===== config.mk =====
export PLATFORM = ihp-sg13g2
export DESIGN_NAME = player_motion_core
export DESIGN_NICKNAME = d
export VERILOG_FILES = /design/src/rtl/player_motion_pkg.sv /design/src/rtl/player_motion_core_countdown.sv /design/src/rtl/player_motion_core.sv
export SDC_FILE = /design/constraint.sdc
export NUM_CORES = 1
export LEC_CHECK = 0
export BUFFER_PORTS_ARGS = -buffer_cell sg13g2_buf_2
export CAP_MARGIN = 40
export CORE_MARGIN = 17
export CORE_UTILIZATION = 48
export DETAILED_ROUTE_END_ITERATION = 8
export HOLD_SLACK_MARGIN = 0.08
export PLACE_DENSITY = 0.8
export SLEW_MARGIN = 40
export SYNTH_ARGS = -nofsm -noshare
export SYNTH_HDL_FRONTEND = slang
export SYNTH_SLANG_ARGS = --single-unit

===== constraint.sdc =====
create_clock -name clk -period 1.66 [get_ports clk]
set_input_delay 0.083 -clock clk [delete_from_list [all_inputs] [get_ports clk]]
set_output_delay 0.083 -clock clk [all_outputs]
set_load 0.01 [all_outputs]

===== src/rtl/player_motion_pkg.sv =====
`default_nettype none
// +----------------------------------------------------------------------+
// | player_motion_pkg                                                    |
// | Air-state encoding, default tuning constants and sign-extend helper. |
// | Revision: 1.0                                                        |
// +----------------------------------------------------------------------+
package player_motion_pkg;

  typedef enum logic [1:0] {
    AIR_GROUNDED = 2'd0,
    AIR_RISING   = 2'd1,
    AIR_FALLING  = 2'd2
  } air_state_t;

  localparam int DEF_X_W          = 10;
  localparam int DEF_Y_W          = 10;
  localparam int DEF_V_W          = 8;
  localparam int DEF_SCREEN_W     = 640;
  localparam int DEF_PLAYER_W     = 16;
  localparam int DEF_PLAYER_H     = 16;
  localparam int DEF_H_SPEED      = 3;
  localparam int DEF_GRAVITY      = 1;
  localparam int DEF_JUMP_VEL     = -11;
  localparam int DEF_JUMP_CUT_VEL = -4;
  localparam int DEF_MAX_FALL_VEL = 8;
  localparam int DEF_COYOTE_TICKS = 4;
  localparam int DEF_JUMP_BUF     = 4;
  localparam int DEF_START_X      = 20;
  localparam int DEF_START_Y      = 344;

  // Sign-extends the low w bits of v to 32 bits; callers truncate to Y_W.
  function automatic logic [31:0] sext(input logic [31:0] v, input int unsigned w);
    logic [31:0] m;
    m = 32'hFFFF_FFFF << w;
    return v[5'(w - 1)] ? (v | m) : (v & ~m);
  endfunction

endpackage
`default_nettype wire


===== src/rtl/player_motion_core_countdown.sv =====
`default_nettype none
// +----------------------------------------------------------------------+
// | tick_countdown                                                       |
// | Loadable down-counter that saturates at zero; load wins over dec.    |
// | Revision: 1.0                                                        |
// +----------------------------------------------------------------------+
module tick_countdown #(
  parameter int W = 3
) (
  input  logic         clk,
  input  logic         rst,
  input  logic         load_i,
  input  logic [W-1:0] load_val_i,
  input  logic         dec_i,
  output logic         zero_o
);

  logic [W-1:0] cnt_q;

  always_ff @(posedge clk or posedge rst) begin
    if (rst) begin
      cnt_q <= '0;
    end else if (load_i) begin
      cnt_q <= load_val_i;
    end else if (dec_i && (cnt_q != '0)) begin
      cnt_q <= cnt_q - W'(1);
    end
  end

  assign zero_o = (cnt_q == '0);

endmodule
`default_nettype wire


===== src/rtl/player_motion_core.sv =====
`default_nettype none
// +----------------------------------------------------------------------+
// | player_motion_core                                                   |
// | Per-tick player physics: walk, jump, gravity, coyote/buffer, clamps. |
// | Revision: 1.0                                                        |
// +----------------------------------------------------------------------+
module player_motion_core
  import player_motion_pkg::*;
#(
  parameter int X_W            = DEF_X_W,
  parameter int Y_W            = DEF_Y_W,
  parameter int V_W            = DEF_V_W,
  parameter int SCREEN_W       = DEF_SCREEN_W,
  parameter int PLAYER_W       = DEF_PLAYER_W,
  parameter int PLAYER_H       = DEF_PLAYER_H,
  parameter int H_SPEED        = DEF_H_SPEED,
  parameter int GRAVITY        = DEF_GRAVITY,
  parameter int JUMP_VEL       = DEF_JUMP_VEL,
  parameter int JUMP_CUT_VEL   = DEF_JUMP_CUT_VEL,
  parameter int MAX_FALL_VEL   = DEF_MAX_FALL_VEL,
  parameter int COYOTE_TICKS   = DEF_COYOTE_TICKS,
  parameter int JUMP_BUF_TICKS = DEF_JUMP_BUF,
  parameter int START_X        = DEF_START_X,
  parameter int START_Y        = DEF_START_Y
) (
  input  logic           clk,
  input  logic           rst,
  input  logic           game_tick,
  input  logic           move_left,
  input  logic           move_right,
  input  logic           jump,
  input  logic           on_ground,
  input  logic [Y_W-1:0] support_y,
  input  logic           hit_ceiling,
  input  logic           hit_left_wall,
  input  logic           hit_right_wall,
  input  logic           freeze,
  input  logic           respawn,
  output logic [X_W-1:0] player_x,
  output logic [Y_W-1:0] player_y,
  output logic [V_W-1:0] vy,
  output logic [1:0]     air_state,
  output logic           jump_landed_pulse
);

  localparam int CW_COY = (COYOTE_TICKS > 1) ? $clog2(COYOTE_TICKS + 1) : 1;
  localparam int CW_BUF = (JUMP_BUF_TICKS > 1) ? $clog2(JUMP_BUF_TICKS + 1) : 1;

  localparam logic [X_W-1:0]        C_XMAX    = X_W'(SCREEN_W - PLAYER_W);
  localparam logic [X_W-1:0]        C_HSPD    = X_W'(H_SPEED);
  localparam logic [X_W-1:0]        C_START_X = X_W'(START_X);
  localparam logic [Y_W-1:0]        C_START_Y = Y_W'(START_Y);
  localparam logic [Y_W-1:0]        C_PH      = Y_W'(PLAYER_H);
  localparam logic [Y_W-1:0]        C_DY_JUMP = Y_W'(JUMP_VEL);
  localparam logic [V_W-1:0]        C_JUMP_V  = V_W'(JUMP_VEL);
  localparam logic signed [V_W:0]   C_CUT     = (V_W+1)'(JUMP_CUT_VEL);
  localparam logic signed [V_W:0]   C_GRAV    = (V_W+1)'(GRAVITY);
  localparam logic signed [V_W:0]   C_MAXF    = (V_W+1)'(MAX_FALL_VEL);

  logic [X_W-1:0] x_q, x_d;
  logic [Y_W-1:0] y_q, y_d;
  logic [V_W-1:0] vy_q, vy_d;
  air_state_t     state_q, state_d;
  logic           jump_prev_q, jump_prev_d;
  logic           pulse_q, pulse_d;

  logic w_tick, w_press, w_launch, w_landing;
  logic w_coy_zero, w_buf_zero;
  logic w_coy_load, w_buf_load;
  logic [CW_COY-1:0] w_coy_val;
  logic [CW_BUF-1:0] w_buf_val;

  logic signed [V_W:0] w_vy_ext, w_vy_cut, w_vy_grav, w_vy_next;
  logic [Y_W-1:0]      w_dy;
  logic [X_W:0]        w_x_sum;
  logic [X_W-1:0]      w_x_left, w_x_right;

  assign w_tick    = game_tick & ~freeze;
  assign w_press   = jump & ~jump_prev_q;
  assign w_launch  = (w_press | ~w_buf_zero) & (on_ground | ~w_coy_zero)
                   & (state_q != AIR_RISING);
  assign w_landing = on_ground & ~w_launch & ~vy_q[V_W-1];

  // Respawn reuses the load path with a zero value to clear both counters.
  assign w_coy_load = respawn | (w_tick & (w_launch | (state_q == AIR_GROUNDED)));
  assign w_coy_val  = (respawn | w_launch) ? '0 : CW_COY'(COYOTE_TICKS);
  assign w_buf_load = respawn | (w_tick & (w_launch | w_press));
  assign w_buf_val  = (respawn | w_launch) ? '0 : CW_BUF'(JUMP_BUF_TICKS);

  tick_countdown #(.W(CW_COY)) u_coy (
    .clk        (clk),
    .rst        (rst),
    .load_i     (w_coy_load),
    .load_val_i (w_coy_val),
    .dec_i      (w_tick),
    .zero_o     (w_coy_zero)
  );

  tick_countdown #(.W(CW_BUF)) u_buf (
    .clk        (clk),
    .rst        (rst),
    .load_i     (w_buf_load),
    .load_val_i (w_buf_val),
    .dec_i      (w_tick),
    .zero_o     (w_buf_zero)
  );

  // One extra bit keeps the fall clamp correct when vy+GRAVITY overflows V_W.
  always_comb begin
    w_vy_ext = {vy_q[V_W-1], vy_q};
    w_vy_cut = w_vy_ext;
    if ((state_q == AIR_RISING) && !jump && (w_vy_ext < C_CUT)) begin
      w_vy_cut = C_CUT;
    end
    w_vy_grav = w_vy_cut + C_GRAV;
    w_vy_next = (w_vy_grav > C_MAXF) ? C_MAXF : w_vy_grav;
  end

  assign w_dy      = Y_W'(sext(32'(w_vy_next[V_W-1:0]), V_W));
  assign w_x_sum   = {1'b0, x_q} + {1'b0, C_HSPD};
  assign w_x_left  = (x_q < C_HSPD) ? '0 : (x_q - C_HSPD);
  assign w_x_right = (w_x_sum > {1'b0, C_XMAX}) ? C_XMAX : w_x_sum[X_W-1:0];

  always_comb begin
    x_d         = x_q;
    y_d         = y_q;
    vy_d        = vy_q;
    state_d     = state_q;
    jump_prev_d = jump_prev_q;
    pulse_d     = 1'b0;
    if (respawn) begin
      x_d         = C_START_X;
      y_d         = C_START_Y;
      vy_d        = '0;
      state_d     = AIR_GROUNDED;
      jump_prev_d = 1'b0;
    end else if (w_tick) begin
      jump_prev_d = jump;
      if (move_left && !move_right && !hit_left_wall) begin
        x_d = w_x_left;
      end else if (move_right && !move_left && !hit_right_wall) begin
        x_d = w_x_right;
      end
      if (w_launch) begin
        vy_d    = C_JUMP_V;
        y_d     = y_q + C_DY_JUMP;
        state_d = AIR_RISING;
      end else if (w_landing) begin
        y_d     = support_y - C_PH;
        vy_d    = '0;
        state_d = AIR_GROUNDED;
        pulse_d = (state_q != AIR_GROUNDED);
      end else if (hit_ceiling && w_vy_next[V_W]) begin
        vy_d    = '0;
        state_d = AIR_FALLING;
      end else begin
        vy_d    = w_vy_next[V_W-1:0];
        y_d     = y_q + w_dy;
        state_d = ((state_q == AIR_RISING) && w_vy_next[V_W]) ? AIR_RISING : AIR_FALLING;
      end
    end
  end

  always_ff @(posedge clk or posedge rst) begin
    if (rst) begin
      x_q         <= C_START_X;
      y_q         <= C_START_Y;
      vy_q        <= '0;
      state_q     <= AIR_GROUNDED;
      jump_prev_q <= 1'b0;
      pulse_q     <= 1'b0;
    end else begin
      x_q         <= x_d;
      y_q         <= y_d;
      vy_q        <= vy_d;
      state_q     <= state_d;
      jump_prev_q <= jump_prev_d;
      pulse_q     <= pulse_d;
    end
  end

  assign player_x          = x_q;
  assign player_y          = y_q;
  assign vy                = vy_q;
  assign air_state         = state_q;
  assign jump_landed_pulse = pulse_q;

endmodule
`default_nettype wire


# [After elaboration in Yosys (flattened, before gate mapping)]
# Cells that the tools add are included.
[op_classes] muxes=36 bitwise_logic=21 order_cmp=4 n_addsub=8 eq_ne=3 n_reduce_logical=27
[ops] cell="$mux 10" n=12
[ops] cell="$mux 8" n=5
[ops] cell="$mux 9" n=2
[ops] cell="$mux 3" n=5
[ops] cell="$mux 2" n=6
[ops] cell="$add 10x2->11 const B" n=1
[ops] cell="$gt 11x10->1 const B" n=1
[ops] cell="$add 10x10->10" n=1
[ops] cell="$add 10x10->10 const B" n=1
[ops] cell="$logic_and 1x1->1" n=10
[ops] cell="$lt 10x2->1 const B" n=1
[ops] cell="$sub 10x2->10 const B" n=1
[ops] cell="$sub 10x5->10 const B" n=1
[ops] cell="$add 9x2->9 const B" n=1
[ops] cell="$gt 9x5->1 const B" n=1
[ops] cell="$reduce_bool 3->1" n=3
[ops] cell="$and 1x1->1" n=8
[ops] cell="$lt 8x3->1 const B" n=1
[ops] cell="$reduce_bool 2->1" n=4
[ops] cell="$or 1x1->1" n=7
[ops] cell="$logic_not 3->1" n=2
[ops] cell="$mux 1" n=6
[ops] cell="$not 1->1" n=6
[ops] cell="$sub 3x1->3 const B" n=2
[ops] cell="other kinds (6)" n=11
[totals] regBits=38 elab_cells=107 out_inout_bits=31 inputBits=22

# [Depth between registers and ports, before layout]
# Gate-level depths: netlist of run 1.
[logic_depth] ltp_word=14 mapped_depth=12 depth_no_buf=10

# [By module]
# From an unflattened synthesis of run 1, not the netlist that was laid out.
[hier_totals] cells_unflattened=471 area_unflattened_um2=6032.2
[by_module_without_submodules] mod="player_motion_core" seq_area_each_um2=1567.6 cells_each=435 area_per_inst_um2=5440.8 n_inst=1
[by_module_without_submodules] mod="tick_countdown" seq_area_each_um2=147.0 cells_each=18 area_per_inst_um2=295.7 n_inst=2

# [Worst setup path after synthesis of run 1]
# No wires, ideal clock.
[synth_path] path_type="register to register" start="reg vy_q[3], in the netlist vy[3]" end="reg y_q[9], in the netlist player_y[9]" path_buffers=1 t_arrival_ps=1714 setup_time_ps=118 period_less_slack_ps=1832 required_ps=1542 path_slack_ps=-172 stages_incl_launch_ff=12 cell_sequence="dfrbpq_1 -> buf_8 -> and2_1 -> and4_1 -> nor2_1 -> a221oi_1 -> a21oi_1 -> a221oi_1 -> a21oi_2 -> a221oi_1 -> mux2_1 -> nand2_2"
[synth_via] elab_chain_cells=13 word_cells_on_any_way=16 classes_between="2 x add/sub; 2 x order compare; 1 x eq/ne; 8 x mux; 3 x reduce/logical"
[synth_lines] element="from (decl)" line="player_motion_core.sv:62" source="logic [V_W-1:0] vy_q, vy_d;"
[synth_lines] element="from (signal assigned)" line="player_motion_core.sv:175" source="vy_q <= vy_d;"
[synth_lines] element="$lt 8x3->1" line="player_motion_core.sv:112" source="if ((state_q == AIR_RISING) && !jump && (w_vy_ext < C_CUT)) begin"
[synth_lines] element="$logic_and 1x1->1" line="player_motion_core.sv:112"
[synth_lines] element="$mux 9 (*)" line="player_motion_core.sv:112"
[synth_lines] element="$add 9x2->9 (*)" line="player_motion_core.sv:115" source="w_vy_grav = w_vy_cut + C_GRAV;"
[synth_lines] element="$gt 9x5->1" line="player_motion_core.sv:116" source="w_vy_next = (w_vy_grav > C_MAXF) ? C_MAXF : w_vy_grav;"
[synth_lines] element="$mux 9 (*)" line="player_motion_core.sv:116"
[synth_lines] element="$mux 10" line="player_motion_pkg.sv:35" source="return v[5'(w - 1)] ? (v | m) : (v & ~m);"
[synth_lines] element="$add 10x10->10" line="player_motion_core.sv:158" source="y_d = y_q + w_dy;"
[synth_lines] element="$mux 10" line="player_motion_core.sv:153" source="end else if (hit_ceiling && w_vy_next[V_W]) begin"
[synth_lines] element="$mux 10" line="player_motion_core.sv:148" source="end else if (w_landing) begin"
[synth_lines] element="$mux 10" line="player_motion_core.sv:144" source="if (w_launch) begin"
[synth_lines] element="$mux 10" line="player_motion_core.sv:137" source="end else if (w_tick) begin"
[synth_lines] element="$mux 10" line="player_motion_core.sv:131" source="if (respawn) begin"
[synth_lines] element="to (signal assigned)" line="player_motion_core.sv:174" source="y_q <= y_d;"
[synth_lines] element="to (decl)" line="player_motion_core.sv:61" source="logic [Y_W-1:0] y_q, y_d;"
# Mark *: on every way between the ends. The rest lies on a longest branch, timed or not. The select of a mux whose other input is x is not followed.
# A chain may end at the register's enable or synchronous reset.

# [Worst setup path after layout of run 1]
# Same ends and word-level chain as after synthesis.

==> summary.md, run 1 <==
| Metric | Value |
|---|---|
| FP Rows | 30 |
| Per-cell routed wire length | 22.5 µm |
| Upper clock frequency limit | 0.552 GHz |
| Yosys cell types | 35 |
| Synth Flop Type | dfrbpq_1 |
| Max Root-Sink Buffers | 2 |
| Clock transition at the registers of the reported paths | 0.04 ns |
| Post-layout min period | 1.81 ns |
| Worst r2r dst | player_y[9]$_DFFE_PP0P_ |
| Fin Hold WS | 0.121 ns |
| Die W | 150 µm |
| Total global-route track usage | 0.0935 |
| Post-Layout Cell Count | 699 |
| CP required | 1.78 ns |
| Rel. slew slack | 0.853 |
| Max Cap Viol | 0 |
| Vias in the first global route | 4000 |
| Pre-antenna DRT Iters | 5 |
| Top cells by area, synth | dfrbpq_1 (29%), o21ai_1 (7.9%), a21oi_1 (7.4%), nor2_1 (6.1%), nand2_1 (4.7%) |
| Most frequent cells after synthesis | o21ai_1 (56), nor2_1 (54), a21oi_1 (53) |
| Synth Cell Area | 6460 µm² |
| Share of cells above drive strength 1 | 0.169 |
| Fin. Hold Viols | 0 |
| Final number of max-transition violations | 0 |
| ANT nets after route | 0 |
| Crit-path max FO | 5 |
| Initial core utilization | 0.493 |
| Worst Setup Start Kind | flop |
| Nets | 716 |
| Routability congestion estimate | 0.518 |
| # Taps | 0 |
| DR vias | 4437 |
| Grt ovf | 0 |
| Drt initial violations | 492 |
| Die area | 22500 µm² |
| Failing checks | negative setup slack |
| DRT Wirelength | 15.8 mm |
| RSZ-0062 raised after global routing | true |
| Synthesized area per cell | 12.4 µm² |
| First-pass GRT wire length | 24.7 mm |
| HP Start | support_y[1] |
| DP HPWL | 12.6 mm |
| Area grow syn2layout | 22.9% |
| Worst VDD drop | 11.6 mV |
| Core Footprint | 13100 µm² |
| Min-Delay Path Class | primary input to flop |
| Flops & latches, synth | 38 |
| Num ports | 53 |
| Fin crit share | 1.09 |
| Outcome | complete, but fails checks |
| Max-fanout violation count | 0 |
| Post-synth net total | 544 |
| # H-tree levels | 3 |
| ANT cells | 0 |
| Worst Setup Path Type | flop to flop |
| WP data arrival | 1.93 ns |
| Cell with the most instances after synthesis | o21ai_1 |
| Leak Pwr | 364 nW |
| Fin worst setup slack | -0.150 ns |
| Top cell type's share of synthesized area | 0.288 |
| Clk_skew | 0.00785 ns |
| Post-place setup slack | -0.154 ns |
| Synth warn | 1 |
| Crit. End Element | flop |
| Endpoints failing setup | 8 |
| Seq/Total Area, Yosys | 0.288 |
| Largest net degree at the start of global routing | 9 |
| CTS tree | done |
| Num Clock Sinks | 38 |
| Setup slack, reg-to-reg | -0.15 ns |
| Worst Hold End | player_y[1]$_DFFE_PP0P_ |
| # DRC | 0 |
| R2r startpoint | vy[3]$_DFFE_PP0P_ |
| PortBufs | 52 |
| Worst-Margin Slew | 0.369 ns |
| Root Buffer | buf_4 |
| Initial antenna violation count | 0 |
| Fill cell count | 732 |
| Die H | 150 µm |
| Hold path depth | 4 |
| Post-synthesis instance total | 522 |
| R2R cell count | 12 |
| Via density | 6.35 |
| Cell taking the most area after synthesis | dfrbpq_1 |
| Cell total after placement | 657 |
| Num CTS Buffers | 9 |
| Total power per unit cell area | 309 nW/µm² |
| Later-pin clock latency in the skew report | 0.24 ns |
[sequential cells by signal, summed over array words and instances, names as in the netlist]
signal,count
u_coy.cnt_q,3
player_x,10
jump_prev_q,1
player_y,10
air_state,2
jump_landed_pulse,1
u_buf.cnt_q,3
vy,8
[worst max path at each step]
stage	from	to	slack, ns	depth (start not counted)
2_1_floorplan	vy[3]$_DFFE_PP0P_	player_y[9]$_DFFE_PP0P_	-0.09	11
4_1_cts	vy[0]$_DFFE_PP0P_	player_y[9]$_DFFE_PP0P_	-0.08	10
3_5_place_dp	vy[0]$_DFFE_PP0P_	player_y[8]$_DFFE_PP1P_	-0.15	12
6_report	vy[3]$_DFFE_PP0P_	player_y[9]$_DFFE_PP0P_	-0.15	12
5_1_grt	vy[7]$_DFFE_PP0P_	player_y[9]$_DFFE_PP0P_	-0.25	11
3_3_place_gp	vy[1]$_DFFE_PP0P_	player_y[8]$_DFFE_PP1P_	-0.08	12
[worst max-delay path: stages (launching register included)]
cell      delay [ns]
dfrbpq_2        0.20
buf_1           0.13
nand4_1         0.15
buf_1           0.11
xnor2_1         0.10
a21oi_2         0.11
nand2_1         0.06
a21oi_1         0.05
a221oi_1        0.24
a21oi_2         0.11
a221oi_1        0.19
mux2_1          0.21
nand2_2         0.03
[layout make-up]
type,count,area [µm²],share of cell area
flip-flops and latches,38,1880,0.236
clock inverters,2,10.9,0.00137
multi-input cells,408,4060,0.511
clock buffers,14,167,0.0210
inverters,34,185,0.0233
repair buffers,203,1650,0.207
[through the flow]
| step | power (mW) | setup TNS (ns) | util | cell area (µm²) |
|---|---|---|---|---|
| 2_1_floorplan | 1.77 | -0.105 | - | 6480 |
| 3_3_place_gp | 1.94 | -0.170 | 0.567 | 7430 |
| 3_5_place_dp | 1.96 | -0.630 | 0.567 | 7430 |
| 4_1_cts | 2.43 | -0.217 | 0.586 | 7690 |
| 5_1_grt | 2.58 | -1.47 | 0.606 | 7940 |
| 6_report | 2.45 | -0.611 | 0.606 | 7940 |
[kinds of logic (layout without fill, tap and decap cells)]
kind of cell / Yosys count / count (layout) / share of synthesized area
buf+inv: 76 / 253 / 0.0952
compound gates: 152 / 152 / 0.237
simple gates: 233 / 233 / 0.320
flops: 38 / 38 / 0.288
mux: 8 / 8 / 0.0261
xor+xnor: 15 / 15 / 0.0337
[what timing repair did]
action | in CTS | in global routing
setup buffers | 5 | 20
pin swaps | 16 | 27
gates resized for setup | 10 | 25
gates cloned | 0 | 0
endpoints found under the setup margin | 9 | 14
hold buffers | 1 | 0
endpoints found under the hold margin | 1 | 0
[placed cells by master (no fill, tap or decap), drive strengths merged, types with 10 or more instances in the layout]
cell,instances
a21o,10
a21oi,55
a221oi,14
a22oi,17
and2,15
buf,216
dfrbpq,38
inv,36
nand2,44
nand2b,19
nand3,19
nand4,10
nor2,55
nor2b,12
nor3,28
o21ai,56
or3,10
xnor2,11
[per-layer routing]
layer   routed length (µm)  global-route usage
Metal3                6460               0.135
Metal5                   0                   0
Metal2                8000               0.247
Metal4                1310             0.00450
[power by group]
part / internal (mW) / total [mW] / switching [mW]
Sequential: 1.31 / 1.34 / 0.0369
Combinational: 0.271 / 0.640 / 0.369
Clock: 0.236 / 0.471 / 0.234
Note: power is estimated with default switching activity, not from simulation.
==> run 2: changes to the inputs <==
PLACE_DENSITY = 0.77   (was 0.8)
clock period = 1.7 ns   (was 1.66 ns; I/O delays follow)
==> summary.md, run 2 (synthesized netlist as in run 1, its figures left out) <==
| Metric | Value |
|---|---|
| Min-Delay Path Class | primary input to flop |
| First-pass GRT wire length | 25.5 mm |
| DRT Wirelength | 16.3 mm |
| Later-pin clock latency in the skew report | 0.23 ns |
| Routability congestion estimate | 0.521 |
| Outcome | complete, but fails checks |
| CP required | 1.82 ns |
| Max Cap Viol | 0 |
| Fin. Hold Viols | 0 |
| Total global-route track usage | 0.0976 |
| Rel. slew slack | 0.890 |
| Core Util, Final | 0.599 |
| Largest net degree at the start of global routing | 9 |
| Upper clock frequency limit | 0.546 GHz |
| Setup slack, reg-to-reg | -0.13 ns |
| Die H | 150 µm |
| Num Clock Sinks | 38 |
| R2R cell count | 11 |
| Buf/Inv on CP | 1 |
| Worst Setup Path Type | flop to flop |
| ANT cells | 0 |
| Fin worst setup slack | -0.131 ns |
| Core Footprint | 13100 µm² |
| RSZ-0062 raised after global routing | true |
| CTS tree | done |
| FP Rows | 30 |
| Clock transition at the registers of the reported paths | 0.05 ns |
| DP HPWL | 12.6 mm |
| # Taps | 0 |
| Failing checks | negative setup slack |
| Total power per unit cell area | 307 nW/µm² |
| Crit path largest cell delay | 0.22 ns |
| Setup TNS | -0.450 ns |
| Initial core utilization | 0.493 |
| Cell mode on critical path | a221oi_1 |
| CP delay by family, top | simple AND/OR/NAND/NOR gates |
| Worst Hold End | player_x[9]$_DFFE_PP0P_ |
| Pre-antenna DRT Iters | 5 |
| ANT nets after route | 0 |
| Most common cell after layout, fill and taps aside | buf_1 |
| Post-Layout Cell Count | 683 |
| Drt initial violations | 454 |
| Crit-path max FO | 6 |
| Hold path depth | 4 |
| Worst-Margin Slew | 0.276 ns |
| Final instance area | 7860 µm² |
| Endpoints failing setup | 6 |
| Fill cell count | 779 |
| R2r startpoint | vy[7]$_DFFE_PP0P_ |
| Share of cells above drive strength 1 | 0.177 |
| Num CTS Buffers | 9 |
| Post-layout min period | 1.83 ns |
| # DRC | 0 |
| Most frequent cells in the layout | buf_1 (121), buf_2 (65), o21ai_1 (56) |
| Fin crit share | 1.08 |
| Die W | 150 µm |
| Per-cell routed wire length | 23.9 µm |
| Num ports | 53 |
| Max Root-Sink Buffers | 2 |
| Grt ovf | 0 |
| Slowest CP cell | mux2_1 |
| # H-tree levels | 3 |
| Cell total after placement | 645 |
| Root Buffer | buf_4 |
| Area grow syn2layout | 21.7% |
| Max-fanout violation count | 0 |
| WP data arrival | 1.95 ns |
| Dpl cell area | 7350 µm² |
| Crit. End Element | flop |
| Total power | 2.41 mW |
| Worst Setup Start Kind | flop |
| Via density | 6.44 |
| Final number of max-transition violations | 0 |
| Nets | 700 |
| Leak Pwr | 358 nW |
| PortBufs | 52 |
| Crit path cell chain | nor2b_2 -> buf_1 -> a21oi_2 -> or3_1 -> a221oi_1 -> nor2_1 -> nor3_1 -> nor4_1 -> a221oi_1 -> mux2_1 -> nand2_2 |
| Worst r2r dst | player_y[9]$_DFFE_PP0P_ |
| Die area | 22500 µm² |
| Initial antenna violation count | 0 |
| HP Start | respawn |
| Vias in the first global route | 4118 |
| Hold-fix buffers, CTS | 0 |
| DR vias | 4397 |
| Worst VDD drop | 4.42 mV |
| Clk_skew | 0.00851 ns |
[run 2: changes by cell type in the layout (fill, tap and decap cells not counted), moves of 2 or more]
cell and change:
nand2_2 -2, nand2_1 +2, a21oi_2 +4, buf_2 -4, a21oi_1 -4, buf_1 -13
[run 2: power breakdown]
part	internal, mW	total, mW	switching (mW)
sequential	1.28	1.31	0.0370
combinational	0.270	0.646	0.376
clock	0.231	0.453	0.222
total	1.78	2.41	0.635
[run 2: layout make-up]
cell class | instances | area, µm² | share of cell area
Sequential cell | 38 | 1880 | 0.239
Clock buffer | 14 | 167 | 0.0212
Timing Repair Buffer | 187 | 1540 | 0.195
Clock inverter | 2 | 10.9 | 0.00138
Inverter | 34 | 187 | 0.0238
Multi-Input combinational cell | 408 | 4080 | 0.519
[run 2: how the worst max path moves through the flow]
stage                            from                       to  slack [ns]  depth (start not counted)
finish              vy[7]$_DFFE_PP0P_  player_y[9]$_DFFE_PP0P_       -0.13                         11
global route        vy[7]$_DFFE_PP0P_  player_y[9]$_DFFE_PP0P_       -0.25                         11
CTS                 vy[5]$_DFFE_PP0P_  player_y[9]$_DFFE_PP0P_       -0.05                         11
detailed placement  vy[1]$_DFFE_PP0P_  player_y[5]$_DFFE_PP0P_       -0.14                         12
global placement    vy[1]$_DFFE_PP0P_  player_y[9]$_DFFE_PP0P_       -0.09                         10
floorplan           vy[3]$_DFFE_PP0P_  player_y[9]$_DFFE_PP0P_       -0.05                         11
[run 2: layer usage]
| layer | global-route usage | vias up | part of all wire | wire length, µm |
|---|---|---|---|---|
| Metal3 | 0.142 | 237 | 0.40 | 6460 |
| Metal5 | 0 | - | 0.0032 | 52 |
| Metal4 | 0.00327 | 5 | 0.082 | 1340 |
| Metal1 | - | 2165 | - | - |
| Metal2 | 0.259 | 1990 | 0.52 | 8460 |
[run 2: per-stage QoR]
stage                     hold WS [ns]  setup slack (ns)
after floorplan                  0.191           -0.0487
after CTS                       0.0821           -0.0457
after global routing            0.0909            -0.254
after global placement           0.295           -0.0891
final                            0.102            -0.131
after detailed placement         0.295            -0.136
[run 2: timing repair]
item / CTS / global route
pin swaps: 8 / 20
endpoints found under the setup margin: 11 / 16
setup buffers: 9 / 13
resized for setup: 17 / 22
hold endpoints to repair: 0 / 0
cloned: 0 / 0
[run 2: worst min-delay path, delay by kind of cell]
kind / cells / cell delay [ns]
buf+inv: 2 / 0.12
compound gates: 2 / 0.09
==> run 3: changes to the inputs <==
CAP_MARGIN = unset   (was 40)
PLACE_DENSITY = 0.73   (was 0.77)
==> summary.md, run 3 (synthesized netlist as in run 1, its figures left out) <==
| Metric | Value |
|---|---|
| Outcome | complete, but fails checks |
| Failing checks | negative setup slack |
| Largest net degree at the start of global routing | 9 |
| Critical path origin | vy[3]$_DFFE_PP0P_ |
| WP data arrival | 1.99 ns |
| Via density | 6.33 |
| # DRC | 0 |
| Initial antenna violation count | 0 |
| Max Root-Sink Buffers | 2 |
| RSZ-0062 raised after global routing | true |
| Die H | 150 µm |
| Fin Hold WS | 0.118 ns |
| Upper clock frequency limit | 0.535 GHz |
| DR vias | 4422 |
| Min-Delay Path Class | primary input to flop |
| FP Rows | 30 |
| ANT nets after route | 0 |
| Leak Pwr | 356 nW |
| Post-Layout Cell Count | 699 |
| Grt ovf | 0 |
| Root Buffer | buf_4 |
| Crit path cell chain | and2_1 -> and4_1 -> buf_1 -> nor3_2 -> o21ai_1 -> a21oi_2 -> a221oi_1 -> a21oi_2 -> a221oi_1 -> mux2_1 -> nand2_2 |
| Final instance area | 7970 µm² |
| Post-layout min period | 1.87 ns |
| Rel. slew slack | 0.883 |
| R2R cell count | 11 |
| Num Clock Sinks | 38 |
| Final number of max-transition violations | 0 |
| Drt initial violations | 421 |
| First-pass GRT wire length | 25.9 mm |
| Worst Hold End | player_y[3]$_DFFE_PP1P_ |
| Routability congestion estimate | 0.529 |
| Per-cell routed wire length | 23.3 µm |
| Fin. Hold Viols | 0 |
| Fin worst setup slack | -0.169 ns |
| CP required | 1.82 ns |
| R2r startpoint | vy[3]$_DFFE_PP0P_ |
| CTS tree | done |
| Crit path largest cell delay | 0.27 ns |
| Core Footprint | 13100 µm² |
| Endpoints failing setup | 6 |
| Die W | 150 µm |
| Total power per unit cell area | 304 nW/µm² |
| ANT cells | 0 |
| Pre-antenna DRT Iters | 5 |
| Slowest CP cell | a221oi_1 |
| Most common cell after layout, fill and taps aside | buf_1 |
| Crit. End Element | flop |
| Worst Setup Path Type | flop to flop |
| Metal4 WL | 1.13 mm |
| Most frequent cells in the layout | buf_1 (133), buf_2 (71), o21ai_1 (56) |
| Setup TNS | -0.681 ns |
| Max-fanout violation count | 0 |
| Clk_skew | 0.00988 ns |
| Setup slack, reg-to-reg | -0.17 ns |
| Worst-Margin Slew | 0.294 ns |
| Metal3 WL | 6.95 mm |
| Worst r2r dst | player_y[9]$_DFFE_PP0P_ |
| Die area | 22500 µm² |
| Fin crit share | 1.10 |
| Nets | 716 |
| Crit-path max FO | 4 |
| Share of cells above drive strength 1 | 0.175 |
| Hold path depth | 4 |
| # Taps | 0 |
| Area grow syn2layout | 23.4% |
| Total global-route track usage | 0.0993 |
| Cell total after placement | 656 |
| Buf/Inv on CP | 1 |
| Vias in the first global route | 4172 |
| HP Start | support_y[3] |
| Num CTS Buffers | 9 |
| # H-tree levels | 3 |
| Worst Setup Start Kind | flop |
| PortBufs | 52 |
| Clock transition at the registers of the reported paths | 0.05 ns |
| DRT Wirelength | 16.3 mm |
| Max Cap Viol | 0 |
| Total power | 2.42 mW |
| Dpl cell area | 7440 µm² |
| CP delay by family, top | compound AO/OA/AOI/OAI gates |
| Metal2 Wirelength | 8.13 mm |
| Later-pin clock latency in the skew report | 0.24 ns |
| Initial core utilization | 0.493 |
| DP HPWL | 12.8 mm |
| Worst VDD drop | 6.77 mV |
| Num ports | 53 |
==> run 3: per-stage QoR <==
step                 util  setup slack (ns)
floorplan               -           -0.0487
global placement    0.567            -0.129
detailed placement  0.567            -0.130
CTS                 0.591           -0.0567
global route        0.608            -0.258
finish              0.608            -0.169
==> run 3: area by class of cell <==
class                   instances  area (µm²)
fillers                       758        5140
clock buffers                  14         167
multi-input cells             408        4080
flip-flops and latches         38        1880
inverters                      34         185
repair buffers                203        1650
clock inverters                 2        10.9
==> run 3: layer usage <==
| layer | share of wire | track usage | up-vias |
|---|---|---|---|
| Metal4 | 0.069 | 0.00471 | 4 |
| Metal2 | 0.50 | 0.256 | 2007 |
| Metal5 | 0.0023 | 0 | - |
| Metal1 | - | - | 2200 |
| Metal3 | 0.43 | 0.149 | 211 |
==> run 3: how the worst max path moves through the flow <==
stage,end,cells after the start
2_1_floorplan,player_y[9]$_DFFE_PP0P_,11
3_3_place_gp,player_y[9]$_DFFE_PP0P_,10
3_5_place_dp,player_y[8]$_DFFE_PP1P_,12
4_1_cts,player_y[9]$_DFFE_PP0P_,10
5_1_grt,player_y[8]$_DFFE_PP1P_,13
6_report,player_y[9]$_DFFE_PP0P_,11
==> run 3: report_power, final <==
| part | internal (mW) | total, mW | switching, mW |
|---|---|---|---|
| clock network | 0.231 | 0.468 | 0.237 |
| logic | 0.271 | 0.641 | 0.370 |
| registers | 1.28 | 1.31 | 0.0392 |
==> run 3: worst min-delay path: cells and delay by family <==
family          cells  cell delay (ns)
simple gates        1             0.04
buf+inv             1             0.05
compound gates      2             0.14
==> run 3: repair_timing <==
| action | 4_1_cts | 5_1_grt |
|---|---|---|
| hold buffers | 1 | 0 |
| hold endpoints to repair | 1 | 0 |
| setup endpoints to repair | 6 | 15 |
| gates resized for setup | 8 | 31 |
| pin swaps | 12 | 31 |
| setup buffers | 12 | 18 |
